**config.mk**
```make
export PLATFORM = ihp-sg13g2
export DESIGN_NAME = fft_mem_ctrl_flat
export DESIGN_NICKNAME = d
export VERILOG_FILES = /design/src/rtl/fft_pkg.sv /design/src/rtl/fft_mem_ctrl_if.sv /design/src/rtl/fft_bf_addr.sv /design/src/rtl/fft_mem_ctrl.sv /design/src/flat_wrapper.sv
export SDC_FILE = /design/constraint.sdc
export NUM_CORES = 1
export LEC_CHECK = 0
export BUFFER_PORTS_ARGS = -buffer_cell sg13g2_buf_4
export CORE_MARGIN = 35
export CORE_UTILIZATION = 40
export DETAILED_ROUTE_END_ITERATION = 10
export PLACE_DENSITY = 0.75
export SYNTH_ARGS = -nofsm -noshare
export SYNTH_HDL_FRONTEND = slang
export SYNTH_SLANG_ARGS = --single-unit
```
**constraint.sdc**
```tcl
create_clock -name clk -period 3.5 [get_ports clk]
set_clock_uncertainty 0.2 [all_clocks]
set_input_delay 0.35 -clock clk [delete_from_list [all_inputs] [get_ports clk]]
set_output_delay 0.35 -clock clk [all_outputs]
set_load 0.01 [all_outputs]
```
**src/rtl/fft_pkg.sv**
```systemverilog
// Shared definitions for the FFT sample-RAM sequencer.
//   state_t : controller state encoding
//   bitrev  : reverse the low `width` bits of a value (bits above `width` must be zero)
//   LOG2N/N : default transform size, shared with the butterfly unit and twiddle ROM
package fft_pkg;

    localparam int unsigned DATA_WIDTH_DEF = 16;
    localparam int unsigned LOG2N          = 5;
    localparam int unsigned N              = 1 << LOG2N;
    // Widest address bitrev() accepts.
    localparam int unsigned MAX_AW         = 16;

    typedef enum logic [2:0] {
        StIdle,
        StLoad,
        StRd,
        StBf,
        StWt,
        StWr,
        StUnload,
        StFlush
    } state_t;

    function automatic logic [MAX_AW-1:0] bitrev(input logic [MAX_AW-1:0] value,
                                                 input int unsigned width);
        logic [MAX_AW-1:0] rev;
        rev = {<<{value}};
        // Full-width reversal puts the wanted bits at the top; slide them down.
        return rev >> (MAX_AW - width);
    endfunction

endpackage

```
**src/rtl/fft_mem_ctrl_if.sv**
```systemverilog
// Signal bundle between the FFT sequencer and its environment (input stream,
// butterfly/twiddle datapath, sample RAM, result consumer).
//   master : sequencer side (drives RAM control/addresses, bf_go, results)
//   slave  : environment side (drives start, input stream, butterfly results)
interface fft_mem_ctrl_if
    import fft_pkg::*;
#(
    parameter int unsigned DATA_WIDTH = DATA_WIDTH_DEF,
    parameter int unsigned ADDR_WIDTH = LOG2N
);
    logic                  start;
    logic                  in_valid;
    logic [DATA_WIDTH-1:0] in_data;
    logic                  in_ready;
    logic [DATA_WIDTH-1:0] bf_a;
    logic [DATA_WIDTH-1:0] bf_b;
    logic                  bf_go;
    logic [ADDR_WIDTH-2:0] tw_addr;
    logic                  ram_roW;
    logic                  ram_singlewrite;
    logic [ADDR_WIDTH-1:0] ram_A_addr;
    logic [ADDR_WIDTH-1:0] ram_B_addr;
    logic [DATA_WIDTH-1:0] ram_din_A;
    logic [DATA_WIDTH-1:0] ram_din_B;
    logic                  out_valid;
    logic [ADDR_WIDTH-1:0] out_index;
    logic                  busy;
    logic                  done;

    modport master (
        input  start, in_valid, in_data, bf_a, bf_b,
        output in_ready, bf_go, tw_addr, ram_roW, ram_singlewrite, ram_A_addr, ram_B_addr,
               ram_din_A, ram_din_B, out_valid, out_index, busy, done
    );

    modport slave (
        output start, in_valid, in_data, bf_a, bf_b,
        input  in_ready, bf_go, tw_addr, ram_roW, ram_singlewrite, ram_A_addr, ram_B_addr,
               ram_din_A, ram_din_B, out_valid, out_index, busy, done
    );

endinterface

```
**src/rtl/fft_bf_addr.sv**
```systemverilog
// Radix-2 DIT butterfly address generator (purely combinational).
//   s  : stage index, 0..ADDR_WIDTH-1
//   k  : butterfly index within the stage, 0..N/2-1
//   a  : upper element address = (k >> s) * 2^(s+1) + (k mod 2^s)
//   b  : lower element address = a + 2^s
//   tw : twiddle ROM index     = (k mod 2^s) << (ADDR_WIDTH-1-s)
module fft_bf_addr
    import fft_pkg::*;
#(
    parameter int unsigned ADDR_WIDTH = LOG2N,
    parameter int unsigned STAGE_W    = $clog2(ADDR_WIDTH) + 1
) (
    input  logic [STAGE_W-1:0]    s,
    input  logic [ADDR_WIDTH-2:0] k,
    output logic [ADDR_WIDTH-1:0] a,
    output logic [ADDR_WIDTH-1:0] b,
    output logic [ADDR_WIDTH-2:0] tw
);
    localparam int unsigned KW = ADDR_WIDTH - 1;

    logic [ADDR_WIDTH-1:0] kx;
    logic [ADDR_WIDTH-1:0] half;
    logic [ADDR_WIDTH-1:0] grp;
    logic [ADDR_WIDTH-1:0] a_v;
    logic [KW-1:0]         pos;
    logic [STAGE_W-1:0]    tw_sh;

    always_comb begin
        kx    = {1'b0, k};
        half  = ADDR_WIDTH'(1) << s;
        grp   = kx >> s;
        pos   = k & KW'(half - ADDR_WIDTH'(1));
        // pos < half, so bit s of a_v is clear and a + half == a | half.
        a_v   = ((grp << s) << 1) | {1'b0, pos};
        tw_sh = STAGE_W'(ADDR_WIDTH - 1) - s;
        a     = a_v;
        b     = a_v | half;
        tw    = pos << tw_sh;
    end

endmodule

```
**src/rtl/fft_mem_ctrl.sv**
```systemverilog
// FFT sample-RAM sequencer: one complete in-place radix-2 DIT transform.
//   LOAD   : N input samples written through the single-write path in bit-reversed order
//   RD/BF/WT/WR : per butterfly, read the pair, hand it to the butterfly unit, wait
//            BF_LAT cycles, write the results back; LOG2N stages of N/2 butterflies
//   UNLOAD : natural-order read-out; out_valid/out_index follow one cycle later
//            (1-cycle RAM read latency), done pulses with the last result
// Ports: clk, rst (async, active-high) and the fft_mem_ctrl_if master bundle.
module fft_mem_ctrl
    import fft_pkg::*;
#(
    parameter int unsigned DATA_WIDTH = DATA_WIDTH_DEF,
    parameter int unsigned ADDR_WIDTH = LOG2N,
    parameter int unsigned BF_LAT     = 1
) (
    input logic            clk,
    input logic            rst,
    fft_mem_ctrl_if.master bus
);
    localparam int unsigned KW = ADDR_WIDTH - 1;
    localparam int unsigned SW = $clog2(ADDR_WIDTH) + 1;
    localparam int unsigned LW = $clog2(BF_LAT + 1);

    state_t                state_q, state_d;
    logic [ADDR_WIDTH-1:0] cnt_q, cnt_d;
    logic [SW-1:0]         s_q, s_d;
    logic [KW-1:0]         k_q, k_d;
    logic [LW-1:0]         wcnt_q, wcnt_d;
    logic                  out_valid_q;
    logic [ADDR_WIDTH-1:0] out_index_q;

    logic [ADDR_WIDTH-1:0] pair_a;
    logic [ADDR_WIDTH-1:0] pair_b;
    logic [KW-1:0]         pair_tw;

    fft_bf_addr #(
        .ADDR_WIDTH (ADDR_WIDTH),
        .STAGE_W    (SW)
    ) u_bf_addr (
        .s  (s_q),
        .k  (k_q),
        .a  (pair_a),
        .b  (pair_b),
        .tw (pair_tw)
    );

    always_ff @(posedge clk or posedge rst) begin
        if (rst) begin
            state_q     <= StIdle;
            cnt_q       <= '0;
            s_q         <= '0;
            k_q         <= '0;
            wcnt_q      <= '0;
            out_valid_q <= 1'b0;
            out_index_q <= '0;
        end else begin
            state_q     <= state_d;
            cnt_q       <= cnt_d;
            s_q         <= s_d;
            k_q         <= k_d;
            wcnt_q      <= wcnt_d;
            // Results lag the unload read issue by the RAM read latency.
            out_valid_q <= (state_q == StUnload);
            out_index_q <= (state_q == StUnload) ? cnt_q : '0;
        end
    end

    always_comb begin
        state_d             = state_q;
        cnt_d               = cnt_q;
        s_d                 = s_q;
        k_d                 = k_q;
        wcnt_d              = wcnt_q;
        bus.in_ready        = 1'b0;
        bus.bf_go           = 1'b0;
        bus.tw_addr         = '0;
        bus.ram_roW         = 1'b0;
        bus.ram_singlewrite = 1'b0;
        bus.ram_A_addr      = '0;
        bus.ram_B_addr      = '0;
        bus.ram_din_A       = '0;
        bus.ram_din_B       = '0;

        case (state_q)
            StIdle: begin
                if (bus.start) begin
                    state_d = StLoad;
                    cnt_d   = '0;
                end
            end
            StLoad: begin
                bus.in_ready = 1'b1;
                if (bus.in_valid) begin
                    bus.ram_singlewrite = 1'b1;
                    bus.ram_A_addr      = ADDR_WIDTH'(bitrev(MAX_AW'(cnt_q), ADDR_WIDTH));
                    bus.ram_din_A       = bus.in_data;
                    cnt_d               = cnt_q + 1'b1;
                    if (cnt_q == '1) begin
                        state_d = StRd;
                        s_d     = '0;
                        k_d     = '0;
                    end
                end
            end
            StRd: begin
                bus.ram_A_addr = pair_a;
                bus.ram_B_addr = pair_b;
                state_d        = StBf;
            end
            StBf: begin
                bus.ram_A_addr = pair_a;
                bus.ram_B_addr = pair_b;
                bus.bf_go      = 1'b1;
                bus.tw_addr    = pair_tw;
                if (BF_LAT > 1) begin
                    state_d = StWt;
                    wcnt_d  = LW'(1);
                end else begin
                    state_d = StWr;
                end
            end
            StWt: begin
                bus.ram_A_addr = pair_a;
                bus.ram_B_addr = pair_b;
                if (wcnt_q == LW'(BF_LAT - 1)) begin
                    state_d = StWr;
                end else begin
                    wcnt_d = wcnt_q + 1'b1;
                end
            end
            StWr: begin
                bus.ram_roW    = 1'b1;
                bus.ram_A_addr = pair_a;
                bus.ram_B_addr = pair_b;
                bus.ram_din_A  = bus.bf_a;
                bus.ram_din_B  = bus.bf_b;
                if (k_q != '1) begin
                    k_d     = k_q + 1'b1;
                    state_d = StRd;
                end else if (s_q != SW'(ADDR_WIDTH - 1)) begin
                    s_d     = s_q + 1'b1;
                    k_d     = '0;
                    state_d = StRd;
                end else begin
                    s_d     = '0;
                    k_d     = '0;
                    cnt_d   = '0;
                    state_d = StUnload;
                end
            end
            StUnload: begin
                bus.ram_A_addr = cnt_q;
                bus.ram_B_addr = cnt_q;
                cnt_d          = cnt_q + 1'b1;
                if (cnt_q == '1) begin
                    state_d = StFlush;
                end
            end
            StFlush: begin
                state_d = StIdle;
            end
            default: begin
                state_d = StIdle;
            end
        endcase
    end

    assign bus.out_valid = out_valid_q;
    assign bus.out_index = out_index_q;
    assign bus.busy      = (state_q != StIdle);
    assign bus.done      = (state_q == StFlush);

endmodule

```
**src/flat_wrapper.sv**
```systemverilog
// flat-port wrapper written by rule: the top's interface ports become plain ports
module fft_mem_ctrl_flat import fft_pkg::*;
#(
    parameter int unsigned DATA_WIDTH = DATA_WIDTH_DEF,
    parameter int unsigned ADDR_WIDTH = LOG2N,
    parameter int unsigned BF_LAT     = 1
)
  (clk, rst, bus_start, bus_in_valid, bus_in_data, bus_bf_a, bus_bf_b, bus_in_ready, bus_bf_go, bus_tw_addr, bus_ram_roW, bus_ram_singlewrite, bus_ram_A_addr, bus_ram_B_addr, bus_ram_din_A, bus_ram_din_B, bus_out_valid, bus_out_index, bus_busy, bus_done);
  fft_mem_ctrl_if #(.DATA_WIDTH(DATA_WIDTH), .ADDR_WIDTH(ADDR_WIDTH)) bus_i ();
  input logic clk;
  input logic rst;
  input wire logic [$bits(bus_i.start)-1:0] bus_start;
  input wire logic [$bits(bus_i.in_valid)-1:0] bus_in_valid;
  input wire logic [$bits(bus_i.in_data)-1:0] bus_in_data;
  input wire logic [$bits(bus_i.bf_a)-1:0] bus_bf_a;
  input wire logic [$bits(bus_i.bf_b)-1:0] bus_bf_b;
  output wire logic [$bits(bus_i.in_ready)-1:0] bus_in_ready;
  output wire logic [$bits(bus_i.bf_go)-1:0] bus_bf_go;
  output wire logic [$bits(bus_i.tw_addr)-1:0] bus_tw_addr;
  output wire logic [$bits(bus_i.ram_roW)-1:0] bus_ram_roW;
  output wire logic [$bits(bus_i.ram_singlewrite)-1:0] bus_ram_singlewrite;
  output wire logic [$bits(bus_i.ram_A_addr)-1:0] bus_ram_A_addr;
  output wire logic [$bits(bus_i.ram_B_addr)-1:0] bus_ram_B_addr;
  output wire logic [$bits(bus_i.ram_din_A)-1:0] bus_ram_din_A;
  output wire logic [$bits(bus_i.ram_din_B)-1:0] bus_ram_din_B;
  output wire logic [$bits(bus_i.out_valid)-1:0] bus_out_valid;
  output wire logic [$bits(bus_i.out_index)-1:0] bus_out_index;
  output wire logic [$bits(bus_i.busy)-1:0] bus_busy;
  output wire logic [$bits(bus_i.done)-1:0] bus_done;
  assign bus_i.start = bus_start;
  assign bus_i.in_valid = bus_in_valid;
  assign bus_i.in_data = bus_in_data;
  assign bus_i.bf_a = bus_bf_a;
  assign bus_i.bf_b = bus_bf_b;
  assign bus_in_ready = bus_i.in_ready;
  assign bus_bf_go = bus_i.bf_go;
  assign bus_tw_addr = bus_i.tw_addr;
  assign bus_ram_roW = bus_i.ram_roW;
  assign bus_ram_singlewrite = bus_i.ram_singlewrite;
  assign bus_ram_A_addr = bus_i.ram_A_addr;
  assign bus_ram_B_addr = bus_i.ram_B_addr;
  assign bus_ram_din_A = bus_i.ram_din_A;
  assign bus_ram_din_B = bus_i.ram_din_B;
  assign bus_out_valid = bus_i.out_valid;
  assign bus_out_index = bus_i.out_index;
  assign bus_busy = bus_i.busy;
  assign bus_done = bus_i.done;
  fft_mem_ctrl #(.DATA_WIDTH(DATA_WIDTH), .ADDR_WIDTH(ADDR_WIDTH), .BF_LAT(BF_LAT)) u_core (.clk(clk), .rst(rst), .bus(bus_i));
endmodule
```
==> load_flow_metrics.sql, run 1 <==
INSERT INTO impl_metrics (metric_group, metric, value, unit) VALUES
('setup_path', 'path_cells', 'buf_1 -> nand3b_1 -> inv_2 -> buf_1 -> buf_1 -> buf_1 -> a22oi_1 -> inv_1 -> buf_4', ''),
('floorplan', 'num_tap_cells', '0', ''),
('synth', 'synth.area.top_cells', 'dfrbpq_1, a22oi_1, o21ai_1', ''),
('setup_path', 'timing.critical_path.arrival', '1630', 'ps'),
('sta', 'whs', '149', 'ps'),
('clock_tree', 'post_cts.resized_instances', '0', ''),
('pwr', 'leak_pwr', '201', 'nW'),
('global_route', 'maximum_number_of_pins_on_one_net_before_global_route_repair', '9', ''),
('placed_design', 'last_weighted_congestion_value_of_the_routability_driven_placer', '0.636', ''),
('routing', 'first_iter_violations', '112', ''),
('setup_path', 'critPathRequiredTime', '2950', 'ps'),
('sta', 'timing.fmax', '459', 'MHz'),
('setup_path', 'critical-path-max-stage-delay', '260', 'ps'),
('cells_and_area', 'area_growth_from_synthesis_to_layout', '51.0', '%'),
('synth', 'syn_area_per_cell', '12.6', 'um^2'),
('routing', 'wl_per_cell', '29.8', 'um'),
('setup_path', 'critical_path.slowest_cell', 'nand3b_1', ''),
('floorplan', 'die_y', '159', 'um'),
('global_route', 'globalRouteOverflowTotal', '0', ''),
('routing', 'drt_first_pass_iters', '4', ''),
('sta', 'fin_tns_setup', '0', 'ps'),
('synth', 'yosysUniqueCellTypes', '32', ''),
('placed_design', 'port-buffer-count', '109', ''),
('setup_path', 'cpLargestDelayFamily', 'buffers and inverters', ''),
('sta', 'max_slew.worst_pin.slew', '432', 'ps'),
('setup_path', 'rrSetupSlack', '1600', 'ps'),
('clock_tree', 'cts_buffers', '5', ''),
('sta', 'layout_min_cycle_time', '2180', 'ps'),
('pwr', 'power.density', '298', 'nW/um^2'),
('setup_path', 'worst_setup_end_kind', 'primary output', ''),
('floorplan', 'core_area', '7420', 'um^2'),
('clock_tree', 'clk_pin_slew', '50', 'ps'),
('sta', 'slew_headroom', '0.828', ''),
('clock_tree', 'cts-root-to-sink-buffers', '2', ''),
('sta', 'grt_setup_unrepaired', 'false', ''),
('sta', 'finalCritPeriodShare', '0.623', ''),
('routing', 'detailed_route_wl', '11200', 'um'),
('setup_path', 'worst_setup_path_start_kind', 'flip-flop', ''),
('global_route', 'grt_antenna_before_repair', '0', ''),
('sta', 'layout_setup_ws', '1320', 'ps'),
('placed_design', 'placedCellCount', '368', ''),
('floorplan', 'design.die.area', '25400', 'um^2'),
('sta', 'slew_violations', '0', ''),
('setup_path', 'worst-setup-path-type', 'reg -> out', ''),
('sta', 'timing_hold_violations_final', '0', ''),
('cells_and_area', 'stdcell_count', '375', ''),
('floorplan', 'io_pins', '110', ''),
('routing', 'detail_route.vias_per_cell', '5.53', ''),
('job', 'maxCapViolCount', '0', ''),
('clock_tree', 'h_tree_lvl_count', '2', ''),
('clock_tree', 'cts_tree', 'built', ''),
('placed_design', 'pre_cts_slack', '1530', 'ps'),
('global_route', 'grt_pass1_wl', '16000', 'um'),
('clock_tree', 'insertion_delay', '190', 'ps'),
('placed_design', 'detailed_place_hpwl', '9830', 'um'),
('synth', 'synth_top_cell_area_share', '0.337', ''),
('floorplan', 'die_w', '159', 'um'),
('cells_and_area', 'post_route_cells_drive_above_1_share', '0.317', ''),
('clock_tree', 'clock-sinks', '22', ''),
('routing', 'post-route-drc-count', '0', ''),
('global_route', 'first_global_vias', '2177', ''),
('synth', 'yosysWarningCount', '1', ''),
('synth', 'synthesis.nets', '306', ''),
('run_status', 'outcome', 'complete, no violations', ''),
('routing', 'via_count', '2074', ''),
('synth', 'synth_cells', '254', ''),
('setup_path', 'path_buf_inv', '7', ''),
('floorplan', 'initial_core_utilization', '0.431', ''),
('synth', 'synthDominantAreaCellType', 'dfrbpq_1', ''),
('sta', 'drv_fanout', '0', ''),
('synth', 'yosysSeqAreaShare', '0.337', '');
per-stage QoR:
stage / instance area, um^2 / utilization / total power [mW]
after floorplan: 3200 / - / 0.938
final: 4830 / 0.651 / 1.44
after detailed placement: 4750 / 0.640 / 1.33
after CTS: 4830 / 0.651 / 1.45
after global placement: 4750 / 0.640 / 1.33
after global routing: 4830 / 0.651 / 1.54
registers in the layout (all words and copies together) (netlist names):
register              cells
u_core.bus.out_index      5
u_core.cnt_q              5
u_core.k_q                4
u_core.s_q                4
u_core.state_q            3
u_core.bus.out_valid      1
cells in the mapped netlist:
master,n
or3_1,1
nor4_1,2
a21o_1,6
nand3_1,9
nor3_1,4
a22oi_1,25
nor2_1,15
and3_2,1
a21oi_1,14
o21ai_1,29
xor2_1,3
xnor2_1,2
nor3_2,1
nand2_2,1
dfrbpq_1,22
and2_1,22
buf_2,4
nand2b_1,9
buf_8,3
nor2_2,1
inv_1,32
nor2b_1,5
a221oi_1,1
and4_1,2
or2_1,4
nand4_1,1
and3_1,2
buf_4,2
inv_2,1
nand3b_1,4
buf_1,8
nand2_1,18
tightest hold or removal path: cells and delay by family:
family	cells	cell delay [ps]
AO/OA/AOI/OAI	1	40
AND/OR/NAND/NOR	1	60
buffers and inverters	1	60
cell type report:
cell class              count  area (um^2)
clock buffers               5         72.6
inverters                  33          181
flip-flops and latches     22         1080
multi-input cells         182         1750
fillers                   397         2590
clock inverters             2         10.9
repair buffers            131         1740
worst paths after layout:
path,start,endpoint,cells past startpoint
min in group asynchronous,rst,u_core.bus.out_index[3],2
min,bus_start,u_core.state_q[0],3
max,u_core.state_q[0],bus_ram_din_A[11],9
max reg2reg,u_core.state_q[0],u_core.s_q[3],8
max in group asynchronous,rst,u_core.state_q[0],3
min reg2reg,u_core.state_q[0],u_core.state_q[0],1
routing by layer:
layer / up-vias / global-route usage / wire length [um]
Metal5: - / 0 / 0
Metal4: 0 / 0 / 110
Metal3: 31 / 0.128 / 7090
Metal2: 927 / 0.0974 / 3970
Metal1: 1116 / - / -
cell usage in the layout (no fill, tap or decap), types with 2 or more instances in the layout:
master and n:
buf_4 114, and3_1 2, dfrbpq_1 22, a21o_1 6, nand2b_1 9, buf_1 22, o21ai_1 29, a21oi_1 14
inv_1 34, nor4_1 2, xor2_1 3, nor2b_1 5, nand3_1 9, and4_1 2, xnor2_1 2, or2_1 4
nand3b_1 4, a22oi_1 25, nand2_1 18, nor3_1 4, nor2_1 15, and2_1 22
power breakdown:
group / switching, mW / total (mW) / internal (mW)
Sequential: 0.0565 / 0.482 / 0.426
Clock: 0.0592 / 0.114 / 0.0545
Combinational: 0.440 / 0.844 / 0.404
cells by family (layout without fill, tap and decap cells):
kind of cell,after synthesis,in the layout,share of synthesized area
AO/OA/AOI/OAI,75,75,0.235
buffers and inverters,50,171,0.117
flip-flops,22,22,0.337
AND/OR/NAND/NOR,102,102,0.288
XOR/XNOR,5,5,0.0227
Power figures use the tool's default switching activity.
==> inputs of run 2 (changes only) <==
--- a/config.mk
+++ b/config.mk
@@ -5,11 +5,12 @@
 export SDC_FILE = /design/constraint.sdc
 export NUM_CORES = 1
 export LEC_CHECK = 0
+export ABC_AREA = 1
 export BUFFER_PORTS_ARGS = -buffer_cell sg13g2_buf_4
 export CORE_MARGIN = 35
 export CORE_UTILIZATION = 40
 export DETAILED_ROUTE_END_ITERATION = 10
-export PLACE_DENSITY = 0.75
+export PLACE_DENSITY = 0.78
 export SYNTH_ARGS = -nofsm -noshare
 export SYNTH_HDL_FRONTEND = slang
 export SYNTH_SLANG_ARGS = --single-unit
==> constraint.sdc (replaced) <==
create_clock -name clk -period 1.95 [get_ports clk]
set_clock_uncertainty 0.2 [all_clocks]
set_input_delay 0.195 -clock clk [delete_from_list [all_inputs] [get_ports clk]]
set_output_delay 0.195 -clock clk [all_outputs]
set_load 0.01 [all_outputs]
==> run 2 against run 1 <==
  * Wire length is 3.8% higher
  * Register-to-register slack worse by 1400 ps
  * Critical endpoint is now bus_ram_din_B[0]
  * Critical path type unchanged
  * Global-route usage is 0.20 points higher
  * Utilization up 1.4 points
==> load_flow_metrics.sql, run 2 <==
INSERT INTO impl_metrics (metric_group, metric, value, unit) VALUES
('pwr', 'power.density', '170', 'nW/um^2'),
('synth', 'synthDominantAreaCellType', 'dfrbpq_1', ''),
('sta', 'max_slew.worst_pin.slew', '313', 'ps'),
('setup_path', 'path_max_fanout', '8', ''),
('clock_tree', 'h_tree_lvl_count', '2', ''),
('synth', 'yosysMostFrequentCell', 'nand2_1', ''),
('placed_design', 'placedCellCount', '411', ''),
('floorplan', 'floorplan_row_count', '22', ''),
('global_route', 'grt_pass1_wl', '16700', 'um'),
('global_route', 'busiest_layer', 'Metal2', ''),
('job', 'maxCapViolCount', '0', ''),
('clock_tree', 'cts-root-to-sink-buffers', '2', ''),
('synth', 'synth-compound-area-share', '0.141', ''),
('cells_and_area', 'nets', '470', ''),
('synth', 'synth.cell_area', '3200', 'um^2'),
('setup_path', 'critPathRequiredTime', '1550', 'ps'),
('clock_tree', 'cts.repair_timing.setup_buffer_count', '0', ''),
('run_status', 'outcome', 'complete, no violations', ''),
('setup_path', 'timing.critical_path.arrival', '1380', 'ps'),
('worst_hold_path', 'holdPathStages', '4', ''),
('synth', 'yosysWarningCount', '1', ''),
('setup_path', 'worst_setup_end_kind', 'primary output', ''),
('clock_tree', 'cts_buffers', '5', ''),
('clock_tree', 'clk_pin_slew', '40', 'ps'),
('routing', 'wl_per_cell', '27.7', 'um'),
('routing', 'detailed_route_wl', '11600', 'um'),
('synth', 'syn_area_per_cell', '11.0', 'um^2'),
('clock_tree', 'insertion_delay', '190', 'ps'),
('sta', 'timing_hold_violations_final', '0', ''),
('clock_tree', 'clock-sinks', '22', ''),
('sta', 'fin_tns_setup', '0', 'ps'),
('pwr', 'internal-power', '0.724', 'mW'),
('sta', 'drv_fanout', '0', ''),
('pwr', 'net_switching_fraction_of_the_power', '0.135', ''),
('routing', 'antenna_violating_nets_post_route', '0', ''),
('synth', 'muxShareOfSynthArea', '0', ''),
('synth', 'synth_cells', '292', ''),
('placed_design', 'port-buffer-count', '109', ''),
('cells_and_area', 'post_route_cells_drive_above_1_share', '0.292', ''),
('floorplan', 'num_tap_cells', '0', ''),
('sta', 'slew_headroom', '0.875', ''),
('routing', 'post-route-drc-count', '0', ''),
('placed_design', 'last_weighted_congestion_value_of_the_routability_driven_placer', '0.646', ''),
('setup_path', 'cpLargestDelayFamily', 'buffers and inverters', ''),
('pwr', 'portion_of_total_power_attributed_to_sequential_cells', '0.682', ''),
('setup_path', 'path_cells', 'nand2_1 -> nor2_2 -> inv_1 -> buf_1 -> buf_1 -> nor2b_1 -> buf_4', ''),
('setup_path', 'critical_path.slowest_cell', 'dfrbpq_1', ''),
('worst_hold_path', 'worst_hold_path_type', 'in -> reg', ''),
('synth', 'synth.area.top_cells', 'dfrbpq_1, nand2_1, inv_1', ''),
('floorplan', 'die_w', '159', 'um'),
('pwr', 'power_share_of_the_clock_group', '0.231', ''),
('sta', 'layout_min_cycle_time', '1780', 'ps'),
('setup_path', 'worst_setup_path_start_kind', 'flip-flop', ''),
('pwr', 'ir_drop', '0.00214', 'V'),
('synth', 'yosys.area_share.xor_xnor', '0.0182', ''),
('cells_and_area', 'area_growth_from_synthesis_to_layout', '54.3', '%'),
('setup_path', 'worst-r2r-cell-count', '10', ''),
('synth', 'yosysUniqueCellTypes', '20', ''),
('global_route', 'globalRoutemetal2Util', '0.131', ''),
('setup_path', 'path_buf_inv', '4', ''),
('synth', 'post_synth_most_frequent_cells', 'nand2_1, inv_1, nor2_1, o21ai_1, nand3_1', ''),
('clock_tree', 'clock_root_buffer', 'buf_4', ''),
('synth', 'yosysSeqAreaShare', '0.337', ''),
('synth', 'synthesis.nets', '344', ''),
('placed_design', 'detailed_place_hpwl', '10500', 'um'),
('cells_and_area', 'layout.cells.most_common_list', 'buf_4, nand2_1, inv_1', ''),
('sta', 'slew_violations', '0', ''),
('global_route', 'grt.total_usage', '0.0595', ''),
('setup_path', 'critical_path_depth_in_cells', '7', ''),
('placed_design', 'dpl_cell_area', '4850', 'um^2'),
('routing', 'drt_first_pass_iters', '4', ''),
('cells_and_area', 'post_layout_inst_area', '4940', 'um^2'),
('setup_path', 'crit_top_cell', 'buf_1', ''),
('setup_path', 'critical-path-max-stage-delay', '280', 'ps'),
('synth', 'synthFlopType', 'dfrbpq_1', ''),
('floorplan', 'io_pins', '110', ''),
('pwr', 'p_sw', '0.113', 'mW'),
('floorplan', 'design.die.area', '25400', 'um^2'),
('sta', 'grt_setup_unrepaired', 'false', ''),
('global_route', 'maximum_number_of_pins_on_one_net_before_global_route_repair', '9', ''),
('routing', 'via_count', '2166', ''),
('global_route', 'grt.metal3_usage', '0.109', ''),
('floorplan', 'core_area', '7420', 'um^2'),
('global_route', 'groute.layer.metal4.usage', '0.000342', ''),
('sta', 'final_number_of_setup_violating_endpoints', '0', ''),
('synth', 'main_combinational_cell_family_by_area_after_synthesis', 'simple AND/OR/NAND/NOR gates', ''),
('global_route', 'first_global_vias', '2243', ''),
('cells_and_area', 'layout.cells.most_common', 'buf_4', ''),
('synth', 'postSynthRegisterBits', '22', ''),
('sta', 'timing.fmax', '563', 'MHz'),
('setup_path', 'worst-setup-path-type', 'reg -> out', ''),
('cells_and_area', 'stdcell_count', '418', ''),
('routing', 'detail_route.vias_per_cell', '5.18', ''),
('clock_tree', 'count_of_hold_fix_buffers_inserted_at_cts', '0', ''),
('synth', 'post_synth_and_or_nand_nor_area_fraction', '0.389', ''),
('synth', 'synth_top_cell_area_share', '0.337', ''),
('global_route', 'grt_antenna_before_repair', '0', ''),
('routing', 'first_iter_violations', '141', ''),
('global_route', 'globalRouteOverflowTotal', '0', ''),
('cells_and_area', 'insertedDiodeCount', '0', ''),
('sta', 'finalCritPeriodShare', '0.911', ''),
('clock_tree', 'cts_tree', 'built', ''),
('clock_tree', 'post_cts.resized_instances', '0', ''),
('pwr', 'leak_pwr', '192', 'nW'),
('pwr', 'p_comb_frac', '0.087', ''),
('floorplan', 'initial_core_utilization', '0.431', ''),
('floorplan', 'die_y', '159', 'um');
-- run 2: cell count changes in the layout (fill, tap and decap cells not counted), moves of 8 or more --
cell	before	now
nand3_1	9	27
and2_1	22	0
nand2b_1	9	1
a22oi_1	25	6
nor2_1	15	34
nor2b_1	5	18
inv_1	34	57
nand2_1	18	63
-- run 2: logic make-up (layout without fill, tap and decap cells) --
group | after synthesis | count (layout)
and+or+nand+nor | 155 | 155
AOI/OAI and AO/OA | 48 | 48
buffers and inverters | 63 | 189
xor gates and xnor gates | 4 | 4
DFF | 22 | 22
-- run 2: worst reg2reg max path, stage by stage, from the launching register on --
cell	delay (ps)
dfrbpq_1	240
inv_4	50
nand2_2	80
nor2_2	100
nand2_2	160
inv_4	70
nand2_2	50
o21ai_1	270
nand3_1	190
xnor2_1	130
nor2_1	60
-- run 2: power groups by stage --
stage	clock network, mW	registers, mW	logic (mW)
after floorplan	0	0.577	0.0145
after global placement	0	0.577	0.0717
after detailed placement	0	0.577	0.0731
after CTS	0.200	0.571	0.0734
after global routing	0.216	0.570	0.0768
final	0.194	0.571	0.0730
-- run 2: worst paths after layout --
path	startpoint	end	slack, ps
max	u_core.state_q[2]	bus_ram_din_B[0]	170
min	bus_in_valid	u_core.s_q[3]	90
max reg2reg	u_core.state_q[1]	u_core.s_q[3]	250
min reg2reg	u_core.cnt_q[3]	u_core.bus.out_index[3]	130
max in group asynchronous	rst	u_core.cnt_q[2]	1090
min in group asynchronous	rst	u_core.bus.out_index[1]	160
-- run 2: per-stage QoR --
stage / util / hold slack, ps / total power [mW] / worst slack [ps]
floorplan: - / 85.0 / 0.592 / 428
global placement: 0.653 / 118 / 0.649 / 386
detailed placement: 0.653 / 120 / 0.651 / 274
CTS: 0.664 / 87.0 / 0.844 / 163
global route: 0.665 / 95.3 / 0.863 / 19.4
finish: 0.665 / 94.6 / 0.838 / 174
-- run 2: cell type report --
class,count,area [um^2]
multi-input cells,207,1750
clock buffers,5,72.6
flip-flops and latches,22,1080
clock inverters,2,10.9
inverters,57,321
fillers,418,2490
repair buffers,125,1700
-- run 2: routing by layer --
metal	share of wire	wire [um]
Metal2	0.47	5480
Metal3	0.51	5860
Metal4	0.022	252
Metal5	0	0
==> inputs of run 3 (changes only) <==
--- a/config.mk
+++ b/config.mk
@@ -10,7 +10,9 @@
 export CORE_MARGIN = 35
 export CORE_UTILIZATION = 40
 export DETAILED_ROUTE_END_ITERATION = 10
-export PLACE_DENSITY = 0.78
+export MAX_ROUTING_LAYER = Metal4
+export PLACE_DENSITY = 0.75
 export SYNTH_ARGS = -nofsm -noshare
 export SYNTH_HDL_FRONTEND = slang
+export SYNTH_HIERARCHICAL = 1
 export SYNTH_SLANG_ARGS = --single-unit
==> run 3 against run 2 <==
  * Synthesized cell count is 18% higher
  * Critical endpoint is now bus_ram_din_A[10]
  * Worst hold slack better by 19 ps
  * First-iteration DRC count is 22% lower
  * Worst setup slack worse by 5.4 ps
  * Count of clock-buffer cells in the layout stayed put
  * Largest cell class unchanged
==> load_flow_metrics.sql, run 3 <==
INSERT INTO impl_metrics (metric_group, metric, value, unit) VALUES
('cells_and_area', 'layout.cells.most_common', 'buf_4', ''),
('cells_and_area', 'nFillCells', '559', ''),
('placed_design', 'detailed_place_hpwl', '11000', 'um'),
('sta', 'final_number_of_setup_violating_endpoints', '0', ''),
('synth', 'synth.area.top_cells', 'dfrbpq_1, nand2_1, nand3_1', ''),
('setup_path', 'critical_path.reg2reg.endpoint', 'u_core/k_q[3]', ''),
('pwr', 'ir_drop', '0.00658', 'V'),
('setup_path', 'critPathRequiredTime', '1550', 'ps'),
('synth', 'synth.cell_area', '3880', 'um^2'),
('clock_tree', 'cts-root-to-sink-buffers', '2', ''),
('clock_tree', 'count_of_hold_fix_buffers_inserted_at_cts', '0', ''),
('worst_hold_path', 'worst_hold_path_type', 'reg -> reg', ''),
('floorplan', 'die_y', '168', 'um'),
('global_route', 'grt_antenna_before_repair', '0', ''),
('routing', 'via_count', '2511', ''),
('setup_path', 'path_max_fanout', '8', ''),
('setup_path', 'worst_setup_end_kind', 'primary output', ''),
('routing', 'first_iter_violations', '110', ''),
('clock_tree', 'clock-sinks', '22', ''),
('routing', 'antenna_violating_nets_post_route', '0', ''),
('sta', 'grt_setup_unrepaired', 'false', ''),
('synth', 'post_synth_most_frequent_cells', 'nand2_1, inv_1, nand3_1, nor2_1, o21ai_1', ''),
('clock_tree', 'insertion_delay', '190', 'ps'),
('floorplan', 'design.die.area', '28400', 'um^2'),
('setup_path', 'worst_setup_path_start_kind', 'flip-flop', ''),
('setup_path', 'rrSetupSlack', '480', 'ps'),
('synth', 'postSynthRegisterBits', '22', ''),
('floorplan', 'io_pins', '110', ''),
('placed_design', 'port-buffer-count', '109', ''),
('synth', 'yosysMostFrequentCell', 'nand2_1', ''),
('job', 'maxCapViolCount', '0', ''),
('synth', 'syn_area_per_cell', '11.2', 'um^2'),
('worst_hold_path', 'worstHoldEndpoint', 'u_core/cnt_q[3]', ''),
('cells_and_area', 'layout.cells.most_common_list', 'buf_4, nand2_1, inv_1', ''),
('synth', 'synth_cells', '346', ''),
('global_route', 'globalRouteOverflowTotal', '0', ''),
('clock_tree', 'clock_root_buffer', 'buf_4', ''),
('synth', 'synthFlopType', 'dfrbpq_1', ''),
('global_route', 'grt_pass1_wl', '18300', 'um'),
('global_route', 'first_global_vias', '2527', ''),
('clock_tree', 'cts_tree', 'built', ''),
('worst_hold_path', 'holdPathStages', '2', ''),
('global_route', 'maximum_number_of_pins_on_one_net_before_global_route_repair', '9', ''),
('pwr', 'leak_pwr', '273', 'nW'),
('routing', 'post-route-drc-count', '0', ''),
('cells_and_area', 'insertedDiodeCount', '0', ''),
('sta', 'drv_fanout', '0', ''),
('floorplan', 'initial_core_utilization', '0.417', ''),
('synth', 'yosysUniqueCellTypes', '26', ''),
('sta', 'timing_hold_violations_final', '0', ''),
('pwr', 'p_total', '3.17', 'mW'),
('routing', 'detailed_route_wl', '12500', 'um'),
('floorplan', 'die_w', '168', 'um'),
('sta', 'slew_headroom', '0.887', ''),
('global_route', 'grt.total_usage', '0.0801', ''),
('sta', 'timing.fmax', '561', 'MHz'),
('placed_design', 'last_weighted_congestion_value_of_the_routability_driven_placer', '0.804', ''),
('clock_tree', 'cts_buffers', '5', ''),
('routing', 'metal3WireLength', '7330', 'um'),
('clock_tree', 'h_tree_lvl_count', '2', ''),
('synth', 'synthDominantAreaCellType', 'dfrbpq_1', ''),
('sta', 'layout_min_cycle_time', '1780', 'ps'),
('clock_tree', 'clk_pin_slew', '50', 'ps'),
('synth', 'yosysWarningCount', '5', ''),
('floorplan', 'core_area', '9300', 'um^2'),
('synth', 'synth_top_cell_area_share', '0.278', ''),
('routing', 'wl_per_cell', '26.4', 'um'),
('worst_hold_path', 'worstHoldStart', 'u_core/cnt_q[3]', ''),
('cells_and_area', 'nets', '526', ''),
('routing', 'drt_first_pass_iters', '4', ''),
('routing', 'detail_route.vias_per_cell', '5.30', ''),
('sta', 'max_slew.worst_pin.slew', '283', 'ps'),
('floorplan', 'num_tap_cells', '0', ''),
('setup_path', 'rr_startpoint', 'u_core/state_q[2]', ''),
('sta', 'slew_violations', '0', ''),
('sta', 'fin_tns_setup', '0', 'ps'),
('run_status', 'outcome', 'complete, no violations', ''),
('setup_path', 'worst-setup-path-type', 'reg -> out', ''),
('synth', 'synthesis.nets', '398', ''),
('setup_path', 'worst-r2r-cell-count', '7', ''),
('pwr', 'power.density', '574', 'nW/um^2'),
('synth', 'yosysSeqAreaShare', '0.278', ''),
('cells_and_area', 'area_growth_from_synthesis_to_layout', '42.3', '%'),
('cells_and_area', 'post_route_cells_drive_above_1_share', '0.321', ''),
('setup_path', 'timing.critical_path.arrival', '1390', 'ps'),
('floorplan', 'floorplan_row_count', '25', ''),
('sta', 'finalCritPeriodShare', '0.913', ''),
('routing', 'route.layer.metal2.wl', '4890', 'um'),
('routing', 'dr_wl_metal4', '277', 'um');
[run 3: cell types whose count changed after synthesis, sizes merged, moves of 4 or more]
cell / before / now
nand2: 66 / 82
nand3: 27 / 38
nor2: 36 / 46
a21o: 0 / 6
nor2b: 18 / 24
a22oi: 6 / 1
buf: 6 / 10
nor3: 5 / 9
[run 3: repair_timing]
item	CTS	global route
gates resized for setup	0	3
endpoints found under the setup margin	0	11
setup buffers	0	5
[run 3: worst max-delay path, cell delays in order, from the launching register on]
cell,delay (ps)
dfrbpq_1,310
inv_8,50
nor2_1,80
nand2_1,100
nor2_2,190
buf_1,200
nand2_1,80
o21ai_1,60
buf_4,130
[run 3: logic make-up after synthesis]
group / share of synthesized area
simple gates: 0.448
buf+inv: 0.135
compound gates: 0.124
flops: 0.278
xor+xnor: 0.0150
[run 3: area by class of cell]
cell class | instances | area [um^2] | share of cell area
multi-input combinational | 260 | 2280 | 0.412
clock buffer | 5 | 72.6 | 0.0131
clock inverter | 2 | 10.9 | 0.00197
timing repair buffer | 131 | 1760 | 0.319
inverter | 54 | 321 | 0.0582
sequential | 22 | 1080 | 0.196
[run 3: per-stage QoR]
stage / std cells / util / hold WS [ps] / worst slack (ps) / cell area, um^2
after floorplan: 346 / - / 76.0 / 607 / 3880
after global placement: 462 / 0.580 / 96.7 / 370 / 5390
after detailed placement: 462 / 0.580 / 103 / 316 / 5390
after CTS: 469 / 0.588 / 117 / 94.3 / 5470
after global routing: 474 / 0.594 / 143 / 29.8 / 5520
final: 474 / 0.594 / 114 / 169 / 5520
[run 3: worst max-delay path by stage]
| stage | startpoint | endpoint | cells past startpoint | slack, ps |
|---|---|---|---|---|
| finish | u_core/state_q[0] | bus_ram_din_A[10] | 8 | 170 |
| global route | u_core/state_q[0] | bus_ram_din_A[15] | 8 | 30 |
| CTS | u_core/s_q[0] | bus_ram_A_addr[4] | 12 | 90 |
| detailed placement | u_core/s_q[0] | bus_ram_A_addr[4] | 12 | 320 |
| global placement | u_core/s_q[0] | bus_ram_A_addr[2] | 13 | 370 |
| floorplan | u_core/s_q[0] | bus_tw_addr[1] | 9 | 610 |
[run 3: where the power goes]
group,internal (mW),switching [mW]
sequential,0.796,0.136
combinational,0.913,1.13
clock,0.0976,0.0999
total,1.81,1.36
[run 3: layer usage]
metal	up-vias	track usage	part of all wire
Metal1	1371	-	-
Metal4	0	0	0.022
Metal5	-	-	0
Metal3	55	0.120	0.59
Metal2	1085	0.109	0.39
